[config.mk]
export PLATFORM = ihp-sg13g2
export DESIGN_NAME = rob_commit_unit_flat
export DESIGN_NICKNAME = d
export VERILOG_FILES = /design/src/rtl/rob_commit_unit_pkg.sv /design/src/rtl/rob_commit_unit_if.sv /design/src/rtl/rob_commit_unit_query_port.sv /design/src/rtl/rob_commit_unit.sv /design/src/flat_wrapper.sv
export SDC_FILE = /design/constraint.sdc
export NUM_CORES = 2
export LEC_CHECK = 0
export CAP_MARGIN = 15
export CORE_ASPECT_RATIO = 1.1
export CORE_MARGIN = 20
export CORE_UTILIZATION = 52
export DETAILED_ROUTE_END_ITERATION = 16
export DONT_BUFFER_PORTS = 1
export PLACE_DENSITY = 0.75
export SLEW_MARGIN = 15
export SYNTH_ARGS = -nofsm -noshare
export SYNTH_HDL_FRONTEND = slang
export SYNTH_SLANG_ARGS = --single-unit
[constraint.sdc]
create_clock -name clk -period 33.7 [get_ports clk]
set_clock_uncertainty 0.2 [all_clocks]
set_input_delay 6.74 -clock clk [delete_from_list [all_inputs] [get_ports clk]]
set_output_delay 6.74 -clock clk [all_outputs]
set_load 0.1 [all_outputs]
[src/rtl/rob_commit_unit_pkg.sv]
// Shared ROB types and constants: tag range, null encodings, entry kinds and
// the per-slot entry record.
package rob_commit_unit_pkg;

  localparam int unsigned ROB_SIZE = 16;
  localparam int unsigned TAG_W    = 5;
  localparam int unsigned IDX_W    = 4;
  localparam int unsigned REG_W    = 6;

  localparam logic [TAG_W-1:0] ENTRY_NULL = TAG_W'(ROB_SIZE);
  localparam logic [REG_W-1:0] REG_NULL   = 6'b100000;

  typedef enum logic [1:0] {
    KIND_NORMAL = 2'd0,
    KIND_BRANCH = 2'd1,
    KIND_STORE  = 2'd2
  } rob_kind_e;

  typedef struct packed {
    logic             busy;
    logic             ready;
    rob_kind_e        kind;
    logic [REG_W-1:0] rd;
    logic [31:0]      value;
    logic             pred_taken;
    logic             taken;
    logic [31:0]      alt_pc;
  } rob_entry_t;

  // Tags at or above ROB_SIZE (including ENTRY_NULL) name no slot.
  function automatic logic tag_valid(input logic [TAG_W-1:0] t);
    return t < TAG_W'(ROB_SIZE);
  endfunction

endpackage

[src/rtl/rob_commit_unit_if.sv]
// Issue, CDB, query and commit/rollback bus of the reorder buffer.
// master = the ROB, slave = dispatcher / execution units / register file.
interface rob_commit_unit_if import rob_commit_unit_pkg::*; ();

  logic             issue_valid;
  logic [REG_W-1:0] issue_rd;
  logic [1:0]       issue_kind;
  logic             issue_pred_taken;
  logic [31:0]      issue_alt_pc;
  logic [TAG_W-1:0] new_entry;
  logic             rob_full;

  logic             cdb_valid;
  logic [TAG_W-1:0] cdb_entry;
  logic [31:0]      cdb_result;
  logic             cdb_taken;

  logic [TAG_W-1:0] q1_entry, q2_entry;
  logic             q1_ready, q2_ready;
  logic [31:0]      q1_value, q2_value;

  logic             rob_commit;
  logic [TAG_W-1:0] rob_entry;
  logic [REG_W-1:0] rob_des;
  logic [31:0]      rob_result;
  logic             store_commit;
  logic             roll_back;
  logic [31:0]      roll_back_pc;

  modport master (
    input  issue_valid, issue_rd, issue_kind, issue_pred_taken, issue_alt_pc,
    input  cdb_valid, cdb_entry, cdb_result, cdb_taken,
    input  q1_entry, q2_entry,
    output new_entry, rob_full, q1_ready, q2_ready, q1_value, q2_value,
    output rob_commit, rob_entry, rob_des, rob_result, store_commit,
    output roll_back, roll_back_pc
  );

  modport slave (
    output issue_valid, issue_rd, issue_kind, issue_pred_taken, issue_alt_pc,
    output cdb_valid, cdb_entry, cdb_result, cdb_taken,
    output q1_entry, q2_entry,
    input  new_entry, rob_full, q1_ready, q2_ready, q1_value, q2_value,
    input  rob_commit, rob_entry, rob_des, rob_result, store_commit,
    input  roll_back, roll_back_pc
  );

endinterface

[src/rtl/rob_commit_unit_query_port.sv]
// Combinational operand lookup by tag; a same-cycle CDB broadcast to a busy
// slot bypasses the not-yet-written entry.
module rob_query_port
  import rob_commit_unit_pkg::*;
(
  input  logic [TAG_W-1:0]    q_entry,
  input  logic [ROB_SIZE-1:0] busy,
  input  logic [ROB_SIZE-1:0] ready,
  input  logic [31:0]         value [ROB_SIZE],
  input  logic                cdb_valid,
  input  logic [TAG_W-1:0]    cdb_entry,
  input  logic [31:0]         cdb_result,
  output logic                q_ready,
  output logic [31:0]         q_value
);

  logic [IDX_W-1:0] idx;
  assign idx = q_entry[IDX_W-1:0];

  always_comb begin
    q_ready = 1'b0;
    q_value = '0;
    if (tag_valid(q_entry)) begin
      if (busy[idx] && ready[idx]) begin
        q_ready = 1'b1;
        q_value = value[idx];
      end else if (cdb_valid && (cdb_entry == q_entry) && busy[idx]) begin
        q_ready = 1'b1;
        q_value = cdb_result;
      end
    end
  end

endmodule

[src/rtl/rob_commit_unit.sv]
// Reorder buffer: allocates tags at issue, captures CDB results, retires one
// entry per cycle in program order and flushes on a branch mispredict.
module rob_commit_unit
  import rob_commit_unit_pkg::*;
(
  input  logic               clk,
  input  logic               rst_in,
  input  logic               rdy_in,
  rob_commit_unit_if.master  bus
);

  rob_entry_t       ent_q [ROB_SIZE];
  rob_entry_t       ent_d [ROB_SIZE];
  logic [IDX_W-1:0] head_q, head_d, tail_q, tail_d;
  logic [TAG_W-1:0] count_q, count_d;

  logic             rob_commit_q, rob_commit_d;
  logic [TAG_W-1:0] rob_entry_q, rob_entry_d;
  logic [REG_W-1:0] rob_des_q, rob_des_d;
  logic [31:0]      rob_result_q, rob_result_d;
  logic             store_commit_q, store_commit_d;
  logic             roll_back_q, roll_back_d;
  logic [31:0]      roll_back_pc_q, roll_back_pc_d;

  rob_entry_t       head_ent;
  logic             head_done, mispredict, issue_ok, cdb_hit;
  logic [IDX_W-1:0] cdb_idx;

  logic [ROB_SIZE-1:0] busy_v, ready_v;
  logic [31:0]         value_v [ROB_SIZE];

  assign head_ent   = ent_q[head_q];
  assign cdb_idx    = bus.cdb_entry[IDX_W-1:0];
  assign head_done  = head_ent.busy && head_ent.ready;
  assign mispredict = head_done && (head_ent.kind == KIND_BRANCH) &&
                      (head_ent.taken != head_ent.pred_taken);
  assign issue_ok   = bus.issue_valid && (count_q != TAG_W'(ROB_SIZE));
  assign cdb_hit    = bus.cdb_valid && tag_valid(bus.cdb_entry) && ent_q[cdb_idx].busy;

  always_comb begin
    ent_d          = ent_q;
    head_d         = head_q;
    tail_d         = tail_q;
    count_d        = count_q;
    rob_commit_d   = rob_commit_q;
    rob_entry_d    = rob_entry_q;
    rob_des_d      = rob_des_q;
    rob_result_d   = rob_result_q;
    store_commit_d = store_commit_q;
    roll_back_d    = roll_back_q;
    roll_back_pc_d = roll_back_pc_q;

    if (rdy_in) begin
      rob_commit_d   = 1'b0;
      store_commit_d = 1'b0;
      roll_back_d    = 1'b0;
      // The flush cycle itself accepts nothing: no issue, no CDB, no commit.
      if (!roll_back_q) begin
        if (head_done) begin
          rob_commit_d   = 1'b1;
          rob_entry_d    = TAG_W'(head_q);
          rob_des_d      = head_ent.rd;
          rob_result_d   = head_ent.value;
          store_commit_d = (head_ent.kind == KIND_STORE);
        end
        if (mispredict) begin
          for (int unsigned i = 0; i < ROB_SIZE; i++) ent_d[i].busy = 1'b0;
          head_d         = '0;
          tail_d         = '0;
          count_d        = '0;
          roll_back_d    = 1'b1;
          roll_back_pc_d = head_ent.alt_pc;
        end else begin
          if (head_done) begin
            ent_d[head_q].busy = 1'b0;
            head_d             = head_q + 1'b1;
          end
          if (cdb_hit) begin
            ent_d[cdb_idx].ready = 1'b1;
            ent_d[cdb_idx].value = bus.cdb_result;
            ent_d[cdb_idx].taken = bus.cdb_taken;
          end
          if (issue_ok) begin
            ent_d[tail_q] = '{busy: 1'b1, ready: 1'b0,
                              kind: rob_kind_e'(bus.issue_kind),
                              rd: bus.issue_rd, value: '0,
                              pred_taken: bus.issue_pred_taken, taken: 1'b0,
                              alt_pc: bus.issue_alt_pc};
            tail_d = tail_q + 1'b1;
          end
          count_d = count_q + TAG_W'(issue_ok) - TAG_W'(head_done);
        end
      end
    end
  end

  always_ff @(posedge clk or posedge rst_in) begin
    if (rst_in) begin
      for (int unsigned i = 0; i < ROB_SIZE; i++) ent_q[i] <= '0;
      head_q         <= '0;
      tail_q         <= '0;
      count_q        <= '0;
      rob_commit_q   <= 1'b0;
      rob_entry_q    <= ENTRY_NULL;
      rob_des_q      <= '0;
      rob_result_q   <= '0;
      store_commit_q <= 1'b0;
      roll_back_q    <= 1'b0;
      roll_back_pc_q <= '0;
    end else begin
      ent_q          <= ent_d;
      head_q         <= head_d;
      tail_q         <= tail_d;
      count_q        <= count_d;
      rob_commit_q   <= rob_commit_d;
      rob_entry_q    <= rob_entry_d;
      rob_des_q      <= rob_des_d;
      rob_result_q   <= rob_result_d;
      store_commit_q <= store_commit_d;
      roll_back_q    <= roll_back_d;
      roll_back_pc_q <= roll_back_pc_d;
    end
  end

  always_comb begin
    for (int unsigned i = 0; i < ROB_SIZE; i++) begin
      busy_v[i]  = ent_q[i].busy;
      ready_v[i] = ent_q[i].ready;
      value_v[i] = ent_q[i].value;
    end
  end

  rob_query_port u_q1 (
    .q_entry    (bus.q1_entry),
    .busy       (busy_v),
    .ready      (ready_v),
    .value      (value_v),
    .cdb_valid  (bus.cdb_valid),
    .cdb_entry  (bus.cdb_entry),
    .cdb_result (bus.cdb_result),
    .q_ready    (bus.q1_ready),
    .q_value    (bus.q1_value)
  );

  rob_query_port u_q2 (
    .q_entry    (bus.q2_entry),
    .busy       (busy_v),
    .ready      (ready_v),
    .value      (value_v),
    .cdb_valid  (bus.cdb_valid),
    .cdb_entry  (bus.cdb_entry),
    .cdb_result (bus.cdb_result),
    .q_ready    (bus.q2_ready),
    .q_value    (bus.q2_value)
  );

  assign bus.new_entry    = TAG_W'(tail_q);
  assign bus.rob_full     = (count_q >= TAG_W'(ROB_SIZE - 1));
  assign bus.rob_commit   = rob_commit_q;
  assign bus.rob_entry    = rob_entry_q;
  assign bus.rob_des      = rob_des_q;
  assign bus.rob_result   = rob_result_q;
  assign bus.store_commit = store_commit_q;
  assign bus.roll_back    = roll_back_q;
  assign bus.roll_back_pc = roll_back_pc_q;

endmodule

[src/flat_wrapper.sv]
// flat-port wrapper written by rule: the top's interface ports become plain ports
module rob_commit_unit_flat import rob_commit_unit_pkg::*;
  (clk, rst_in, rdy_in, bus_issue_valid, bus_issue_rd, bus_issue_kind, bus_issue_pred_taken, bus_issue_alt_pc, bus_cdb_valid, bus_cdb_entry, bus_cdb_result, bus_cdb_taken, bus_q1_entry, bus_q2_entry, bus_new_entry, bus_rob_full, bus_q1_ready, bus_q2_ready, bus_q1_value, bus_q2_value, bus_rob_commit, bus_rob_entry, bus_rob_des, bus_rob_result, bus_store_commit, bus_roll_back, bus_roll_back_pc);
  rob_commit_unit_if bus_i ();
  input  logic clk;
  input  logic rst_in;
  input  logic rdy_in;
  input wire logic [$bits(bus_i.issue_valid)-1:0] bus_issue_valid;
  input wire logic [$bits(bus_i.issue_rd)-1:0] bus_issue_rd;
  input wire logic [$bits(bus_i.issue_kind)-1:0] bus_issue_kind;
  input wire logic [$bits(bus_i.issue_pred_taken)-1:0] bus_issue_pred_taken;
  input wire logic [$bits(bus_i.issue_alt_pc)-1:0] bus_issue_alt_pc;
  input wire logic [$bits(bus_i.cdb_valid)-1:0] bus_cdb_valid;
  input wire logic [$bits(bus_i.cdb_entry)-1:0] bus_cdb_entry;
  input wire logic [$bits(bus_i.cdb_result)-1:0] bus_cdb_result;
  input wire logic [$bits(bus_i.cdb_taken)-1:0] bus_cdb_taken;
  input wire logic [$bits(bus_i.q1_entry)-1:0] bus_q1_entry;
  input wire logic [$bits(bus_i.q2_entry)-1:0] bus_q2_entry;
  output wire logic [$bits(bus_i.new_entry)-1:0] bus_new_entry;
  output wire logic [$bits(bus_i.rob_full)-1:0] bus_rob_full;
  output wire logic [$bits(bus_i.q1_ready)-1:0] bus_q1_ready;
  output wire logic [$bits(bus_i.q2_ready)-1:0] bus_q2_ready;
  output wire logic [$bits(bus_i.q1_value)-1:0] bus_q1_value;
  output wire logic [$bits(bus_i.q2_value)-1:0] bus_q2_value;
  output wire logic [$bits(bus_i.rob_commit)-1:0] bus_rob_commit;
  output wire logic [$bits(bus_i.rob_entry)-1:0] bus_rob_entry;
  output wire logic [$bits(bus_i.rob_des)-1:0] bus_rob_des;
  output wire logic [$bits(bus_i.rob_result)-1:0] bus_rob_result;
  output wire logic [$bits(bus_i.store_commit)-1:0] bus_store_commit;
  output wire logic [$bits(bus_i.roll_back)-1:0] bus_roll_back;
  output wire logic [$bits(bus_i.roll_back_pc)-1:0] bus_roll_back_pc;
  assign bus_i.issue_valid = bus_issue_valid;
  assign bus_i.issue_rd = bus_issue_rd;
  assign bus_i.issue_kind = bus_issue_kind;
  assign bus_i.issue_pred_taken = bus_issue_pred_taken;
  assign bus_i.issue_alt_pc = bus_issue_alt_pc;
  assign bus_i.cdb_valid = bus_cdb_valid;
  assign bus_i.cdb_entry = bus_cdb_entry;
  assign bus_i.cdb_result = bus_cdb_result;
  assign bus_i.cdb_taken = bus_cdb_taken;
  assign bus_i.q1_entry = bus_q1_entry;
  assign bus_i.q2_entry = bus_q2_entry;
  assign bus_new_entry = bus_i.new_entry;
  assign bus_rob_full = bus_i.rob_full;
  assign bus_q1_ready = bus_i.q1_ready;
  assign bus_q2_ready = bus_i.q2_ready;
  assign bus_q1_value = bus_i.q1_value;
  assign bus_q2_value = bus_i.q2_value;
  assign bus_rob_commit = bus_i.rob_commit;
  assign bus_rob_entry = bus_i.rob_entry;
  assign bus_rob_des = bus_i.rob_des;
  assign bus_rob_result = bus_i.rob_result;
  assign bus_store_commit = bus_i.store_commit;
  assign bus_roll_back = bus_i.roll_back;
  assign bus_roll_back_pc = bus_i.roll_back_pc;
  rob_commit_unit u_core (.clk(clk), .rst_in(rst_in), .rdy_in(rdy_in), .bus(bus_i));
endmodule
* Yosys cells after proc, flatten, opt, wreduce, memory -nomap -nowiden *
Cells that the tools add are included.

cells by class
  add/sub/neg operators = 4
  magnitude comparators = 14
  equality and inequality tests = 6
  mux-type cells = 83
  bitwise gates (word level) = 7
  reduce and logical (&&, ||, !) cells = 23

operators with widths
  cell                   count
  $mux W1216             9
  $bwmux W1216           5
  $demux W76 S4          5
  $bmux W76 S4           2
  $mux W76               6
  $mux W32               10
  $bmux W32 S4           2
  $mux W75               1
  $mux W66               1
  $mux W33               1
  $mux W1                32
  $ge A5 B5 Y1 const B   5
  $not A4 Y5             5
  $bmux W1 S4            4
  $mux W4                4
  $logic_and A1 B1 Y1    15
  $lt A5 B1 Y1 const B   3
  $lt A5 B5 Y1 const B   3
  $reduce_and A3 Y1      5
  $eq A5 B5 Y1           2
  $lt A4 B5 Y1 const B   2
  $add A4 B1 Y4 const B  2
  $add A5 B1 Y5          1
  $ge A5 B4 Y1 const B   1
  9 further kinds        11

word-level totals
  bits in registers = 1,307
  input port bits = 94
  output and inout port bits = 150
  word-level logic and storage cells = 275

* Longest topological paths before layout *
  word-level depth = 20
  depth in mapped cells = 14
  mapped depth without buffers = 6

* Hierarchy *
A second synthesis with hierarchy kept.

unflattened totals
  cells, all modules = 6,001
  area, all modules = 136,952.8 um2

by module, submodules not included
  module                        times used  cells an instance  area each (um2)  sequential area each (um2)
  rob_commit_unit               1           4,995              118,305.8        64,028.4
  rob_query_port (u_core.u_q1)  1           509                9,583.7          0.0
  rob_query_port (u_core.u_q2)  1           497                9,063.4          0.0

* Worst setup path before layout *
No wires, ideal clock.

  path kind = input to output
  start point = input bus_q2_entry[2]
  end point = output bus_q2_value[10]
  arrival time = 8,451 ps
  required time = 26,760 ps
  path slack = 18,309 ps
  stages on the path = 7
  path buffers = 3
  path through = buf_2 > buf_4 > buf_1 > mux4_1 > mux4_1 > a22oi_1 > nor2_1

between the ends
  cells in the longest elaborated chain, start to end = 6
  elaborated cells between the ends (all ways) = 16
  classes of those cells = 1 x order compare; 1 x eq/ne; 10 x mux; 1 x bitwise; 3 x reduce/logical

RTL lines
  item                                                    RTL line                                                            text
  start, declared                                         flat_wrapper.sv:18                                                  input wire logic [$bits(bus_i.q2_entry)-1:0] bus_q2_entry;
  $bmux W1 S4 (tied with other cells)                     rob_commit_unit_query_port.sv:24, rob_commit_unit_query_port.sv:27
  $mux W1 (not written as such) (tied with other cells)   rob_commit_unit_query_port.sv:24, rob_commit_unit_query_port.sv:27
  $logic_and A1 B1 Y1 / $mux W32 (equally long branches)  rob_commit_unit_query_port.sv:27, rob_commit_unit_query_port.sv:26
  $mux W32 (on tied branches)                             rob_commit_unit_query_port.sv:27, rob_commit_unit_query_port.sv:26
  $mux W32                                                rob_commit_unit_query_port.sv:24                                    if (busy[idx] && ready[idx]) begin
  $mux W32 (*)                                            rob_commit_unit_query_port.sv:23                                    if (tag_valid(q_entry)) begin
  end, declared                                           flat_wrapper.sv:24                                                  output wire logic [$bits(bus_i.q2_value)-1:0] bus_q2_value;

Mark *: on every way between the ends. The rest lies on a longest branch, timed or not. The select of a mux whose other input is x is not followed.

* Worst setup path after layout *
  start point = input bus_q2_entry[2]
  end point = output bus_q2_value[21]

Same word-level chain as after synthesis.

==> results list <==
* XOR/XNOR share of the synthesized area: 0.00130
- Wires add up to 328 mm.
- The number of clock buffers added by TritonCTS is 213.
* # Max-Cap Violations: 0
- Fraction of layout cells with a size suffix above 1: 0.0413
- Power spread over the standard cell area amounts to 36.8 mW/mm2.
- The congestion estimate from routability-driven global placement came to 0.531.
- Slowest cell on crit path: sg13g2_nor2_1
- 244 I/O pins were placed.
- The via count of the first global-routing pass was 52700.
- Traced cell by cell, the critical path runs through buf_8 -> mux4_1 -> mux4_1 -> nand4_1 -> nor2_1 -> buf_1 -> buf_1 -> a22oi_1 -> nor2_1.
- Number of port buffers: 0
- The H-tree was split into 5 levels.
- Post-synthesis share of cell area spent on and, or, nand and nor gates: 0.0531
- TritonCTS clock tree: built
- Buf/Inv on CP: 3
- Wire per inst: approximately 56 um
- Hold Fails Final Rpt: 0
- Post_cts resized: 0
* Post-layout minimum cycle time: between 15 and 20 ns
- Measured on the finished design, the core utilization comes to 0.546.
* Num tapcells: 0
* Drt first-iter violations: 4746
- The share of total power dissipated in combinational logic is 0.164.
* Design Area, Final: 0.140 mm2
- Final hold analysis gives a worst-case slack of ~0.11 ns.
- The clock passes through at most 4 buffers.
* # diodes: 0
- Number of vias per cell: between 9 and 10
- Averaged over all synthesized cells, the footprint is roughly 24 um2.
- Pins over their fanout limit: 4
- Unrepaired setup endpoints after global routing: false
- Headroom to the max-slew limit came out at 0.526.
- In the global route stage, overall resource usage came out at 0.136.
- Detailed routing placed a total of 27.0 mm of wire on Metal4.
* Final clock period utilization by the worst path: 0.494
- Post-CTS Setup Bufs: 0
- The floorplan step set the die width to 524 um.
- Net count after synthesis: 5687
* Clock transition at path regs: 0.03 ns
* Leading area contributor after synthesis: sg13g2_dfrbpq_1
* Detailed-routed wire length on Metal3: around 150 mm
- Power after layout: between 5 and 6 mW
- Cell internal pwr: 4.15 mW
* Final antenna-violating net count: 0
- Once layout is complete, the cells apart from fillers number 5885.
- The worst setup path is of the primary input to output port kind.
* DP Wirelength: 232 mm
- Initial core utilization: 0.523
- In this design, the largest share of critical-path delay is due to simple AND/OR/NAND/NOR gates.
- Counting distinct cell types in the post-synthesis netlist gives 37.
- Post-synthesis instance area: 0.134 mm2
* Detailed-routing iteration count for the pre-antenna-repair pass: 5
- Setup WS pre-CTS: ~17 ns
* Global-route congestion overflow total: 0
* Data required, critical path: 26.76 ns
- Delay contributed by the slowest stage of the critical path: a little under 0.7 ns
- Ranked by total cell area, the synthesized netlist is headed by sg13g2_dfrbpq_1 (48%), sg13g2_mux4_1 (21%), sg13g2_mux2_1 (9.9%).
- Setup Viol. Count Final: 0
* Die height: 572 um
* Failing checks: max-fanout violations
* Count of final max-slew check failures: 0
- Count of placed standard cells including taps: 5664
- Sequential share of power: 0.556
- Least-Margin Pin Slew: 1.19 ns
* Post-synth top area share: 0.479
- Fraction of synthesized area in multiplexers: 0.305
* Clock Latency Late Sink: 0.47 ns
- IR analysis of the VDD net gives a maximum drop of about 0.58 mV.
- The initial antenna violation count is 1.
- Data arrival time of the worst path: 9.69 ns
- Max frequency: 60.1 MHz
- Root buffer cell: sg13g2_buf_16
* Fraction of power spent switching nets: 0.193
- Drc violations: 0
- Share of the synthesized area in compound gates (AO/OA/AOI/OAI): 0.0837
- After detailed routing, the wire length on Metal2 is 151 mm.
- The run finished, with violations left.
- FP Rows: 140
- For this design the total switching power over the nets is 991 uW.
- Final total negative setup slack: 0 ns
* Synth-to-layout area growth: 4.45%
* Cells after synthesis: 5593
* Sink count of the clock tree: 1307
- The share of total power dissipated in the clock network is 0.279.
- Combinational family with the most area after synthesis: multiplexers
* Total via count in the routed design: 53700
- Number of warnings issued by yosys: 1
- Summing all placed instances gives a cell area of 0.130 mm2.
- The path class of the tightest hold or removal check is register to register.
* Flops & latches, synth: 1307
- Of all nets on the critical path, the largest fanout is 137.
- Sequential share of the synthesized area: 0.479
- Endpoint class of the critical path: output port
- Category of the worst setup path launch point: primary input
* Core footprint: 0.256 mm2
- Largest net degree at the start of global routing: roughly 140
* Leakage: 8280 nW
* Worst setup slack after layout: 17.07 ns
* Hold buffer count at CTS: 0
- Wire length of the first global-routing pass: 466 mm
* Fin nets: 5976
- Total die area: 0.299 mm2
==> worst paths after layout <==
kind	cells past startpoint	slack, ns	from	to
worst max-delay path	9	17.07	bus_q2_entry[2]	bus_q2_value[21]
worst min-delay path	2	0.11	u_core.ent_q[32]	u_core.ent_q[32]
worst max register to register	21	28.45	u_core.head_q[0]	u_core.ent_q[665]
worst min register to register	2	0.11	u_core.ent_q[32]	u_core.ent_q[32]
max in group asynchronous	12	24.19	rst_in	u_core.ent_q[1161]
min in group asynchronous	2	6.77	rst_in	u_core.ent_q[1025]
==> layout make-up <==
cell class	instances	area [um2]
sequential	1307	64000
tie	1	7.26
timing repair buffer	885	6470
multi-input combinational	3453	59200
clock buffer	218	9890
inverter	21	114
fill	12400	116000
==> cell families (layout without fill, tap and decap cells) <==
logic type                count (synthesis)  after routing
xor gates and xnor gates                 12             12
DFF                                    1307           1307
muxes                                  1453           1453
AOI/OAI and AO/OA                      1212           1212
buffers and inverters                   832           1124
other                                     1              1
and+or+nand+nor                         776            776
==> worst min-delay path, cell delays in order (launching register included) <==
cell and delay (ns):
sg13g2_dfrbpq_1 0.18, sg13g2_o21ai_1 0.04, sg13g2_a21oi_1 0.05
==> per-layer routing <==
metal | up-vias | share of wire | global-route usage
Metal4 | 171 | 0.082 | 0.0130
Metal3 | 3247 | 0.45 | 0.221
Metal5 | - | 0.0050 | 0.00104
Metal1 | 23600 | - | -
Metal2 | 26600 | 0.46 | 0.318
==> power by group through the flow <==
| stage | Clock (mW) | Sequential (mW) | Combinational [mW] |
|---|---|---|---|
| 5_1_grt | 1.48 | 2.89 | 0.904 |
| 6_report | 1.44 | 2.86 | 0.846 |
| 4_1_cts | 1.42 | 2.86 | 0.834 |
| 3_5_place_dp | 0 | 2.87 | 0.828 |
| 2_1_floorplan | 0 | 2.97 | 0.746 |
| 3_3_place_gp | 0 | 2.86 | 0.812 |
==> cell usage after synthesis, drive strengths merged <==
master	count
nor4	18
a22oi	73
mux4	720
nand2	37
or4	5
xnor2	3
nand3b	2
and4	2
nand2b	7
nor2	94
and3	15
nand3	545
a21o	19
nor2b	7
nand4	9
mux2	733
a21oi	560
tielo	1
and2	24
or2	2
buf	811
inv	21
nor3	8
or3	1
dfrbpq	1307
xor2	9
o21ai	560
==> flip-flops by register name, indices dropped and copies added, names as in the netlist, 4 cells and up <==
name	count
u_core.tail_q	4
u_core.bus.rob_entry	5
u_core.bus.rob_des	6
u_core.busy_v	16
u_core.bus.roll_back_pc	32
u_core.head_q	4
u_core.count_q	5
u_core.bus.rob_result	32
u_core.ent_q	1200
==> cell usage in the layout, fill, tap and decap left out, types with 2 or more instances in the layout <==
| cell | instances |
|---|---|
| sg13g2_xnor2_1 | 3 |
| sg13g2_buf_16 | 218 |
| sg13g2_nand3b_1 | 2 |
| sg13g2_nand2_2 | 3 |
| sg13g2_nor2b_1 | 5 |
| sg13g2_nor2_1 | 91 |
| sg13g2_or4_1 | 5 |
| sg13g2_nor2b_2 | 2 |
| sg13g2_nand3_1 | 545 |
| sg13g2_a21o_1 | 19 |
| sg13g2_o21ai_1 | 560 |
| sg13g2_xor2_1 | 9 |
| sg13g2_and4_1 | 2 |
| sg13g2_or2_1 | 2 |
| sg13g2_a22oi_1 | 73 |
| sg13g2_inv_1 | 21 |
| sg13g2_buf_1 | 882 |
| sg13g2_nor3_2 | 6 |
| sg13g2_nor3_1 | 2 |
| sg13g2_nand4_1 | 9 |
| sg13g2_nor4_1 | 11 |
| sg13g2_mux2_1 | 733 |
| sg13g2_buf_8 | 3 |
| sg13g2_and3_1 | 14 |
| sg13g2_nand2_1 | 34 |
| sg13g2_nor2_2 | 3 |
| sg13g2_dfrbpq_1 | 1307 |
| sg13g2_a21oi_1 | 560 |
| sg13g2_nor4_2 | 7 |
| sg13g2_nand2b_1 | 7 |
| sg13g2_and2_1 | 24 |
| sg13g2_mux4_1 | 720 |
(Power assumes the default switching activity.)
